File: config.mk
export PLATFORM = asap7
export DESIGN_NAME = hazard_ctrl
export DESIGN_NICKNAME = d
export VERILOG_FILES = /design/src/rtl/hazard_ctrl.sv
export SDC_FILE = /design/constraint.sdc
export NUM_CORES = 1
export LEC_CHECK = 0
export BUFFER_PORTS_ARGS = -buffer_cell BUFx2_ASAP7_75t_R
export CAP_MARGIN = 20
export CORE_UTILIZATION = 45
export CORNER = BC
export DETAILED_ROUTE_END_ITERATION = 10
export GPL_TIMING_DRIVEN = 0
export PLACE_DENSITY = 0.7
export SYNTH_ARGS = -nofsm -noshare
export SYNTH_HDL_FRONTEND = slang
export SYNTH_SLANG_ARGS = --single-unit
File: constraint.sdc
# times in ps, capacitances in fF
create_clock -name clk -period 534 [get_ports clk]
set_input_delay 26.7 -clock clk [delete_from_list [all_inputs] [get_ports clk]]
set_output_delay 26.7 -clock clk [all_outputs]
set_load 1 [all_outputs]
File: src/rtl/hazard_ctrl.sv
// hazard_ctrl: ID-stage hazard/stall controller for a 5-stage MIPS pipe with
// branch resolution in ID. Detects load-use and branch-operand hazards,
// freezes the pipe on data-memory wait, flushes IF/ID on taken branches,
// tracks stall state, counts events and flags overly long stalls.
// Optional build macro: JR_HAZARD_EN (jr treated as a branch consumer of rs).
module hazard_ctrl #(
    parameter int unsigned      REG_AW       = 5,
    parameter int unsigned      OPC_W        = 6,
    parameter logic [OPC_W-1:0] BEQ_OPC      = 6'b000100,
    parameter logic [OPC_W-1:0] BNE_OPC      = 6'b000101,
    parameter bit               BR_FWD_EXMEM = 1'b1,
    parameter int unsigned      CNT_W        = 16,
    parameter int unsigned      MAX_STALL    = 8
) (
    input  logic              clk,
    input  logic              rst,
    input  logic [OPC_W-1:0]  opc_id,
    input  logic [5:0]        funct_id,
    input  logic [REG_AW-1:0] rs_id,
    input  logic [REG_AW-1:0] rt_id,
    input  logic              rt_used_id,
    input  logic [REG_AW-1:0] dst_idex,
    input  logic              regwrite_idex,
    input  logic              memread_idex,
    input  logic [REG_AW-1:0] dst_exmem,
    input  logic              regwrite_exmem,
    input  logic              memread_exmem,
    input  logic              branch_taken_id,
    input  logic              mem_busy,
    input  logic              cnt_clr,
    output logic              pc_write,
    output logic              ifid_write,
    output logic              hazard_source,
    output logic              pipe_freeze,
    output logic              ifid_flush,
    output logic [1:0]        state,
    output logic [CNT_W-1:0]  stall_cnt,
    output logic [CNT_W-1:0]  mem_cnt,
    output logic [CNT_W-1:0]  flush_cnt,
    output logic              stall_err
);

    typedef enum logic [1:0] {
        RUN    = 2'd0,
        DSTALL = 2'd1,
        MWAIT  = 2'd2
    } state_t;

    localparam int unsigned     RL_W   = $clog2(MAX_STALL + 1);
    localparam logic [RL_W-1:0] RL_MAX = RL_W'(MAX_STALL);

    state_t          state_q;
    state_t          state_d;
    logic [RL_W-1:0] run_len;
    logic            stall_hit;

    logic is_jr;
    logic is_br;
    logic rt_chk;
    logic m_idex;
    logic m_exmem;
    logic load_use;
    logic br_haz;
    logic dstall;

`ifdef JR_HAZARD_EN
    assign is_jr = (opc_id == '0) && (funct_id == 6'b001000);
`else
    logic unused_funct;
    assign is_jr        = 1'b0;
    assign unused_funct = ^funct_id;
`endif

    // Decode the ID instruction and detect data hazards against ID/EX and EX/MEM
    always_comb begin
        is_br    = (opc_id == BEQ_OPC) || (opc_id == BNE_OPC) || is_jr;
        rt_chk   = rt_used_id && !is_jr;
        m_idex   = (dst_idex != '0) &&
                   ((dst_idex == rs_id) || (rt_chk && (dst_idex == rt_id)));
        m_exmem  = (dst_exmem != '0) &&
                   ((dst_exmem == rs_id) || (rt_chk && (dst_exmem == rt_id)));
        load_use = memread_idex && m_idex;
        br_haz   = is_br && ((regwrite_idex && m_idex) ||
                             (memread_exmem && m_exmem) ||
                             (!BR_FWD_EXMEM && regwrite_exmem && m_exmem));
        dstall   = load_use || br_haz;
    end

    // Pipeline controls (freeze > data stall > flush) and next FSM state
    always_comb begin
        pc_write      = 1'b1;
        ifid_write    = 1'b1;
        hazard_source = 1'b1;
        pipe_freeze   = 1'b0;
        ifid_flush    = 1'b0;
        state_d       = RUN;
        if (mem_busy) begin
            pipe_freeze = 1'b1;
            pc_write    = 1'b0;
            ifid_write  = 1'b0;
            state_d     = MWAIT;
        end else if (dstall) begin
            pc_write      = 1'b0;
            ifid_write    = 1'b0;
            hazard_source = 1'b0;
            state_d       = DSTALL;
        end else if (branch_taken_id) begin
            ifid_flush = 1'b1;
        end
    end

    // State register and length of the current non-RUN run
    always_ff @(posedge clk) begin
        if (rst) begin
            state_q <= RUN;
            run_len <= '0;
        end else begin
            state_q <= state_d;
            if (state_d == RUN)
                run_len <= '0;
            else if (run_len != RL_MAX)
                run_len <= run_len + RL_W'(1);
        end
    end

    // The edge that takes run_len to MAX_STALL is the one that raises stall_err
    assign stall_hit = (state_d != RUN) && (run_len >= RL_MAX - RL_W'(1));
    assign state     = state_q;

    // Saturating event counters and sticky stall timeout
    always_ff @(posedge clk) begin
        if (rst || cnt_clr) begin
            stall_cnt <= '0;
            mem_cnt   <= '0;
            flush_cnt <= '0;
            stall_err <= 1'b0;
        end else begin
            if (dstall && !mem_busy && (stall_cnt != '1))
                stall_cnt <= stall_cnt + CNT_W'(1);
            if (mem_busy && (mem_cnt != '1))
                mem_cnt <= mem_cnt + CNT_W'(1);
            if (ifid_flush && (flush_cnt != '1))
                flush_cnt <= flush_cnt + CNT_W'(1);
            if (stall_hit)
                stall_err <= 1'b1;
        end
    end

endmodule

==> flow_metrics.tcl, run 1 <==
set metrics [dict create \
    numCtsBuffers 5 \
    area_delta_synth_final_pct 21.49 \
    drt_iter0_drc 78 \
    dieArea_um2 143.4 \
    grt_pass1_wl_mm 1.489 \
    dr.pass1.iters 3 \
    drv_slew 0 \
    netlist_area_um2 44.78 \
    cts.clk_slew.worst_paths_ps 36 \
    synth_cells 363 \
    status "completed" \
    cts_tree "done" \
    highest_layer "M5" \
    skew_ps 4.481 \
    drv_cap 0 \
    holdCritPathClass "in -> reg" \
    syn_avg_cell_area_um2 0.1233 \
    hpwl_um 726.4 \
    htreeDepth 2 \
    vias 3430 \
    clock_latency_ps 44 \
    clock-root-buffer "BUFx2" \
    final_nets 500 \
    wl_m4_um 84 \
    num_rows 36 \
    yosysUniqueCellTypes 32 \
    grt_max_degree 17 \
    cts_setup_buffers 0 \
    setup_viol 0 \
    core-area_um2 96.58 \
    placed_cells 523 \
    io-pin-count 98 \
    synthArstFlopShare 0 \
    finalNonFillerCells 531 \
    drt_wl_total_um 901 \
    grt.overflow.total 0 \
    ant_nets 0 \
    critical_path_class "reg -> reg" \
    numPortBuffers 88 \
    clock_sinks 55 \
    ys_ff_latch 55 \
    routedWlPerCell_um 1.697 \
    critPathLaunchType "flip-flop" \
    worst_ep_arrival_time_ps 284 \
    fin_util 0.5633 \
    hold_ws_ps 2.389 \
    cp.required_ps 568 \
    finalPower_uw 294.5 \
    leakage_nw 35.25 \
    synth_ff_type "DFFHQNx1" \
    fmax_mhz 4012 \
    drt-vias-per-instance 6.460 \
    yosysWarningCount 1 \
    worst_pin_slew_ps 66.90 \
    seq_area_frac_synth 0.3582 \
    drive_above_1_share 0.3943 \
    postCtsHoldBufs 0 \
    endpoint_kind "flip-flop" \
    maxSlewHeadroom 0.7909 \
    finalSetupTns_ps 0 \
    power-per-cell-area_nw_per_um2 5415 \
    min_period_over_period 0.4668 \
    clock_path_buffers 2 \
    drc 0 \
    track_usage 0.07524 \
    r2r_slack_ps 285 \
    fp.dieH_um 11.97 \
    fin_crit_ps 249.3 \
    place_congestion 0.5547 \
    grt_pass1_vias 3396 \
    cts_resized 0 \
    finalHoldViolCount 0 \
    synthesis.nets 405 \
    diodes 0 \
    vdd_ir_drop_max_v 0.002245 \
    rsz0062_at_grt "no" \
    fp.dieW_um 11.97 \
    wl_m2_um 363 \
    initial_core_util 0.4636 \
    cp_max_fo 10 \
    m3WireLength_um 415 \
]
[flip-flops by register name, summed over array words and instances, names as in the netlist]
name and flops:
flush_cnt 16, mem_cnt 16, stall_cnt 16, run_len 4
state 2, stall_err 1
[metrics by stage]
stage                     cell area (um^2)  worst slack (ps)
after floorplan                      44.78             299.8
after global placement               53.29             288.0
after detailed placement             53.29             287.4
after CTS                            54.40             285.0
after global routing                 54.40             277.2
final                                54.40             284.7
[final timing paths]
kind | end | cells past startpoint | startpoint
setup / recovery | flush_cnt[9] | 7 | flush_cnt[1]
hold / removal | state[1] | 2 | mem_busy
setup reg to reg | flush_cnt[9] | 7 | flush_cnt[1]
hold reg to reg | stall_err | 1 | stall_err
[per-layer routing]
layer / global-route usage / vias to the layer above
M4: 0.02839 / 46
M6: 0 / 0
M5: 0.02144 / 0
M3: 0.1465 / 210
M2: 0.1708 / 1753
M7: 0 / -
M1: - / 1421
[layout make-up]
cell class | instances | area (um^2)
plain buffers | 15 | 1.196
clock buffers | 8 | 1.108
fillers | 542 | 42.18
inverters | 57 | 2.508
multi-input cells | 236 | 25.03
flip-flops and latches | 55 | 16.04
well taps | 72 | 2.100
repair buffers | 88 | 6.415
[cells by family (layout without fill, tap and decap cells)]
group	count (synthesis)	count (layout)	synth area share
DFF	55	55	0.3582
and+or+nand+nor	146	146	0.3090
buffers and inverters	72	168	0.08271
xor gates and xnor gates	27	27	0.09671
AOI/OAI and AO/OA	63	63	0.1534
[where the power goes]
part / internal (mW) / leakage, nW / switching [mW]
clock network: 0.0531 / 0.946 / 0.0506
registers: 0.155 / 9.06 / 0.000944
logic: 0.0196 / 25.2 / 0.0149
total: 0.228 / 35.2 / 0.0665
[placed cells by master (no fill, tap or decap), drive strengths merged, types with 4 or more instances in the layout]
cell    count
AND5        7
OA211       8
OR4        12
OR5         7
OR2         5
OAI21       8
INV        57
DFFHQN     55
AO21       30
AND4        6
BUF       111
AOI21       4
AND3       34
OA21        4
XNOR2      25
NAND2      19
AND2       21
OR3        15
NOR2       15
[synth_stat cells (2+ instances only)]
cell / instances / area (um^2)
INVx1: 56 / 2.449
OR4x1: 12 / 1.225
AND2x2: 21 / 1.837
XNOR2x2: 25 / 4.010
AND3x1: 32 / 2.799
BUFx3: 2 / 0.1750
AOI211x1: 3 / 0.5249
AO21x1: 30 / 2.624
OR5x1: 7 / 0.8165
NOR3x1: 3 / 0.4811
NAND3x1: 2 / 0.3208
AOI21x1: 4 / 0.4666
AO32x1: 2 / 0.2333
XOR2x2: 2 / 0.3208
NOR2x1: 15 / 1.312
OR2x2: 5 / 0.4374
OR3x1: 15 / 1.312
AND5x1: 7 / 0.8165
OA211x2: 8 / 0.9331
OAI21x1: 8 / 0.9331
NAND2x1: 19 / 1.662
AND4x1: 6 / 0.6124
OA21x2: 4 / 0.4082
AND3x2: 2 / 0.2041
BUFx2: 12 / 0.8748
DFFHQNx1: 55 / 16.04
[critical path, stage by stage, from the launching register on]
cell and delay, ps:
DFFHQNx1 48, OR4x1 35, OR5x1 41, OR4x1 38, BUFx6f 20, AND3x2 18
NAND3x1 16, AND3x2 22
(Power assumes the default switching activity.)
==> run 2: changes to the inputs <==
--- a/config.mk
+++ b/config.mk
@@ -11,7 +11,7 @@
 export CORNER = BC
 export DETAILED_ROUTE_END_ITERATION = 10
 export GPL_TIMING_DRIVEN = 0
-export PLACE_DENSITY = 0.7
+export PLACE_DENSITY = 0.73
 export SYNTH_ARGS = -nofsm -noshare
 export SYNTH_HDL_FRONTEND = slang
 export SYNTH_SLANG_ARGS = --single-unit
==> constraint.sdc (replaced) <==
# times in ps, capacitances in fF
create_clock -name clk -period 220 [get_ports clk]
set_input_delay 11 -clock clk [delete_from_list [all_inputs] [get_ports clk]]
set_output_delay 11 -clock clk [all_outputs]
set_load 1 [all_outputs]
==> flow_metrics.tcl, run 2 (synthesis gave the netlist of run 1 again) <==
set metrics [dict create \
    status "finished, violations left" \
    violations "negative setup slack" \
    htreeDepth 2 \
    wl_m4_um 75 \
    power-per-cell-area_nw_per_um2 12760 \
    routedWlPerCell_um 1.686 \
    slowest_stage "DFFHQNx1" \
    path_cells "OR4x1 -> OR5x1 -> OR4x1 -> BUFx6f -> NAND2x1 -> OR3x1 -> AND3x1" \
    leakage_nw 39.45 \
    cts_tree "done" \
    diodes 0 \
    crit_top_cell "OR4x1" \
    hpwl_um 720.3 \
    final_nets 529 \
    drv_slew 0 \
    numCtsBuffers 5 \
    fmax_mhz 4466 \
    largest_registers "flush_cnt (16), mem_cnt (16), stall_cnt (16)" \
    grt_pass1_vias 3616 \
    rsz0062_at_grt "yes" \
    grt_pass1_wl_mm 1.551 \
    drv_cap 0 \
    clock_latency_ps 46 \
    finalSetupTns_ps -11.00 \
    maxSlewHeadroom 0.8631 \
    io-pin-count 98 \
    clock_power_share 0.363 \
    clock_path_buffers 2 \
    grt.overflow.total 0 \
    dr.pass1.iters 4 \
    vias 3639 \
    fin_util 0.5954 \
    numPortBuffers 88 \
    r2r_slack_ps -4 \
    setup_viol 4 \
    endpoint_kind "flip-flop" \
    critical_path_class "reg -> reg" \
    finalNonFillerCells 560 \
    mostFrequentLayoutCell "BUFx2" \
    num_rows 36 \
    rr_endpoint "flush_cnt[12]" \
    pwr-share-comb 0.120 \
    fillCellCount 546 \
    worst_pin_slew_ps 43.81 \
    drt-vias-per-instance 6.498 \
    final.setup.worst_slack_ps -3.903 \
    cts.clk_slew.worst_paths_ps 40 \
    fp.dieW_um 11.97 \
    p_int_uw 557.8 \
    ant_nets 0 \
    drt_iter0_drc 81 \
    fin_crit_ps 223.9 \
    critPathLaunchType "flip-flop" \
    holdPathStages 5 \
    wl_m2_um 366 \
    min_period_over_period 1.018 \
    cp.required_ps 255 \
    track_usage 0.07929 \
    initial_core_util 0.4636 \
    placed_cells 523 \
    finalPower_uw 733.5 \
    drive_above_1_share 0.4426 \
    finalHoldViolCount 0 \
    m3WireLength_um 456 \
    clock_sinks 55 \
    p_switching_uw 175.6 \
    slowest_delay_ps 44 \
    hold_ws_ps 6.240 \
    vdd_ir_drop_max_v 0.005395 \
    multi_input_area_um2 25.40 \
    min_to "stall_err" \
    seq_area_um2 16.04 \
    worst_ep_arrival_time_ps 259 \
    layout_common_cells "110 x BUFx2, 56 x INVx1, 55 x DFFHQNx1" \
    rr_startpoint "flush_cnt[2]" \
    drt_wl_total_um 944 \
    grt_max_degree 19 \
    min_from "cnt_clr" \
    pwr-share-seq 0.517 \
    skew_ps 5.549 \
    cp_max_fo 5 \
    fp.dieH_um 11.97 \
    switching_share 0.2394 \
    holdCritPathClass "in -> reg" \
    reg2reg_depth 7 \
    area_delta_synth_final_pct 28.43 \
    clock-root-buffer "BUFx2" \
    core-area_um2 96.58 \
    place_congestion 0.5589 \
    drc 0 \
    dieArea_um2 143.4 \
]
[run 2: cell types whose count changed in the layout (fill, tap and decap cells not counted), sizes merged]
cell,before,now
BUF,111,139
CKINVDC,0,1
[run 2: worst max path at each step]
stage	start	to	slack, ps	depth (start not counted)
3_3_place_gp	flush_cnt[0]	flush_cnt[9]	-17	7
3_5_place_dp	flush_cnt[0]	flush_cnt[9]	-18	7
6_report	flush_cnt[2]	flush_cnt[12]	-4	7
5_1_grt	flush_cnt[3]	flush_cnt[9]	-10	7
2_1_floorplan	mem_cnt[3]	mem_cnt[12]	-6	7
4_1_cts	flush_cnt[1]	flush_cnt[9]	-3	7
[run 2: worst max-delay path: cells and delay by family, from the launching register on]
family        cells  cell delay (ps)
flops             1               44
buf+inv           1               18
simple gates      6              151
[run 2: repair_timing]
item / 4_1_cts / 5_1_grt
pin swaps: 7 / 3
resized for setup: 6 / 0
setup endpoints to repair: 28 / 18
hold endpoints to repair: 5 / 0
hold buffers: 5 / 0
setup buffers: 17 / 6
cloned: 0 / 1
[run 2: layout make-up]
type,instances,share of cell area
Clock buffer,7,0.01800
Buffer,15,0.02104
Inverter,57,0.04361
Timing Repair Buffer,117,0.1542
Clock inverter,1,0.006085
Sequential cell,55,0.2789
Multi-Input combinational cell,236,0.4417
Tap cell,72,0.03651
[run 2: metal layers]
metal  vias to the layer above  global-route usage  share of wire
M6                           0                   0              0
M2                        1901              0.1697           0.39
M1                        1478                   -              -
M3                         200              0.1653           0.48
M4                          60             0.02430          0.079
M7                           -                   0              0
M5                           0             0.02511          0.048
[run 2: stage by stage]
stage	worst slack [ps]	cell area, um^2
finish	-3.903	57.50
global placement	-17.19	53.30
floorplan	-6.248	44.79
detailed placement	-17.59	53.30
CTS	-3.345	56.91
global route	-9.615	57.50
[run 2: power groups by stage]
stage          logic [mW]  clock network [mW]  registers, mW
3_5_place_dp       0.0841                   0          0.394
6_report           0.0880               0.266          0.379
5_1_grt            0.0917               0.277          0.380
2_1_floorplan      0.0570                   0          0.394
4_1_cts            0.0880               0.268          0.379
3_3_place_gp       0.0834                   0          0.394
==> run 3: changes to the inputs <==
--- a/config.mk
+++ b/config.mk
@@ -12,6 +12,7 @@
 export DETAILED_ROUTE_END_ITERATION = 10
 export GPL_TIMING_DRIVEN = 0
 export PLACE_DENSITY = 0.73
+export RECOVER_POWER = 50
 export SYNTH_ARGS = -nofsm -noshare
 export SYNTH_HDL_FRONTEND = slang
 export SYNTH_SLANG_ARGS = --single-unit
==> flow_metrics.tcl, run 3 (synthesis gave the netlist of run 1 again) <==
set metrics [dict create \
    skew_ps 5.501 \
    dieArea_um2 143.4 \
    place_area_um2 53.30 \
    initial_core_util 0.4636 \
    endpoint_kind "flip-flop" \
    drt_iter0_drc 82 \
    layout_common_cells "113 x BUFx2, 56 x INVx1, 55 x DFFHQNx1" \
    io-pin-count 98 \
    grt_pass1_wl_mm 1.551 \
    drt-vias-per-instance 6.502 \
    finalPower_uw 733.9 \
    largest_registers "flush_cnt (16), mem_cnt (16), stall_cnt (16)" \
    dp_slack_ps -17.59 \
    worst_pin_slew_ps 43.97 \
    setup_viol 5 \
    numCtsBuffers 5 \
    drt_wl_total_um 946 \
    drv_cap 0 \
    fin_crit_ps 225.0 \
    rsz0062_at_grt "yes" \
    core-area_um2 96.58 \
    hpwl_um 720.3 \
    area_delta_synth_final_pct 28.33 \
    vdd_ir_drop_max_v 0.005396 \
    vias 3641 \
    hold_ws_ps 6.199 \
    fp.dieH_um 11.97 \
    postLayoutCellArea_um2 57.46 \
    finalSetupTns_ps -15.74 \
    power-per-cell-area_nw_per_um2 12770 \
    numPortBuffers 88 \
    fillCellCount 546 \
    mostFrequentLayoutCell "BUFx2" \
    slowest_stage "DFFHQNx1" \
    track_usage 0.07929 \
    cts.clk_slew.worst_paths_ps 40 \
    clock_latency_ps 46 \
    clock_path_buffers 2 \
    slowest_delay_ps 44 \
    placed_cells 523 \
    num_rows 36 \
    finalHoldViolCount 0 \
    status "finished, violations left" \
    critPathLaunchType "flip-flop" \
    cts_tree "done" \
    grt_max_degree 19 \
    cp_max_fo 5 \
    worst_ep_arrival_time_ps 264 \
    diodes 0 \
    leakage_nw 39.29 \
    min_period_over_period 1.023 \
    place_congestion 0.5589 \
    clock-root-buffer "BUFx2" \
    critical_path_class "reg -> reg" \
    grt.overflow.total 0 \
    drc 0 \
    drive_above_1_share 0.4426 \
    final_nets 529 \
    path_cells "OR4x1 -> OR5x1 -> OR4x1 -> BUFx6f -> AND3x2 -> NAND3x1 -> AND3x2" \
    routedWlPerCell_um 1.689 \
    cp.required_ps 259 \
    grt_pass1_vias 3616 \
    fp.dieW_um 11.97 \
    finalNonFillerCells 560 \
    clock_sinks 55 \
    drv_slew 0 \
    violations "negative setup slack" \
    maxSlewHeadroom 0.8626 \
    holdCritPathClass "in -> reg" \
    htreeDepth 2 \
    fin_util 0.5950 \
    final.setup.worst_slack_ps -5.021 \
    ant_nets 0 \
    fmax_mhz 4444 \
    dr.pass1.iters 3 \
]
## run 3: cell type report
type / count / area [um^2] / share of cell area
buffer: 15 / 1.210 / 0.02106
sequential: 55 / 16.04 / 0.2791
tap: 72 / 2.100 / 0.03654
inverter: 57 / 2.508 / 0.04364
timing repair buffer: 117 / 8.821 / 0.1535
clock inverter: 1 / 0.3499 / 0.006090
multi-input combinational: 236 / 25.40 / 0.4420
clock buffer: 7 / 1.035 / 0.01802
## run 3: timing repair
item | 4_1_cts | 5_1_grt
hold buffers | 5 | 0
resized for setup | 6 | 0
setup buffers | 17 | 6
setup endpoints to repair | 28 | 18
gates cloned | 0 | 1
pin swaps | 7 | 3
endpoints found under the hold margin | 5 | 0
## run 3: metal layers
metal	track usage	routed length, um
M2	0.1697	369
M3	0.1653	460
M4	0.02430	75
M5	0.02511	41
M6	0	0
M7	0	0
## run 3: power breakdown
part / switching [mW] / internal [mW] / total, mW
logic: 0.0377 / 0.0502 / 0.0880
clock network: 0.136 / 0.130 / 0.267
registers: 0.00195 / 0.377 / 0.379
## run 3: final timing paths
path,slack [ps],start,endpoint,cells past startpoint
setup / recovery,-5,flush_cnt[2],flush_cnt[9],7
hold / removal,6,cnt_clr,stall_err,5
setup reg to reg,-5,flush_cnt[2],flush_cnt[9],7
hold reg to reg,40,flush_cnt[10],flush_cnt[10],1
## run 3: worst max-delay path: cells and delay by family, from the launching register on
| family | cells | cell delay [ps] |
|---|---|---|
| flip-flops | 1 | 44 |
| buffers and inverters | 1 | 18 |
| AND/OR/NAND/NOR | 6 | 155 |
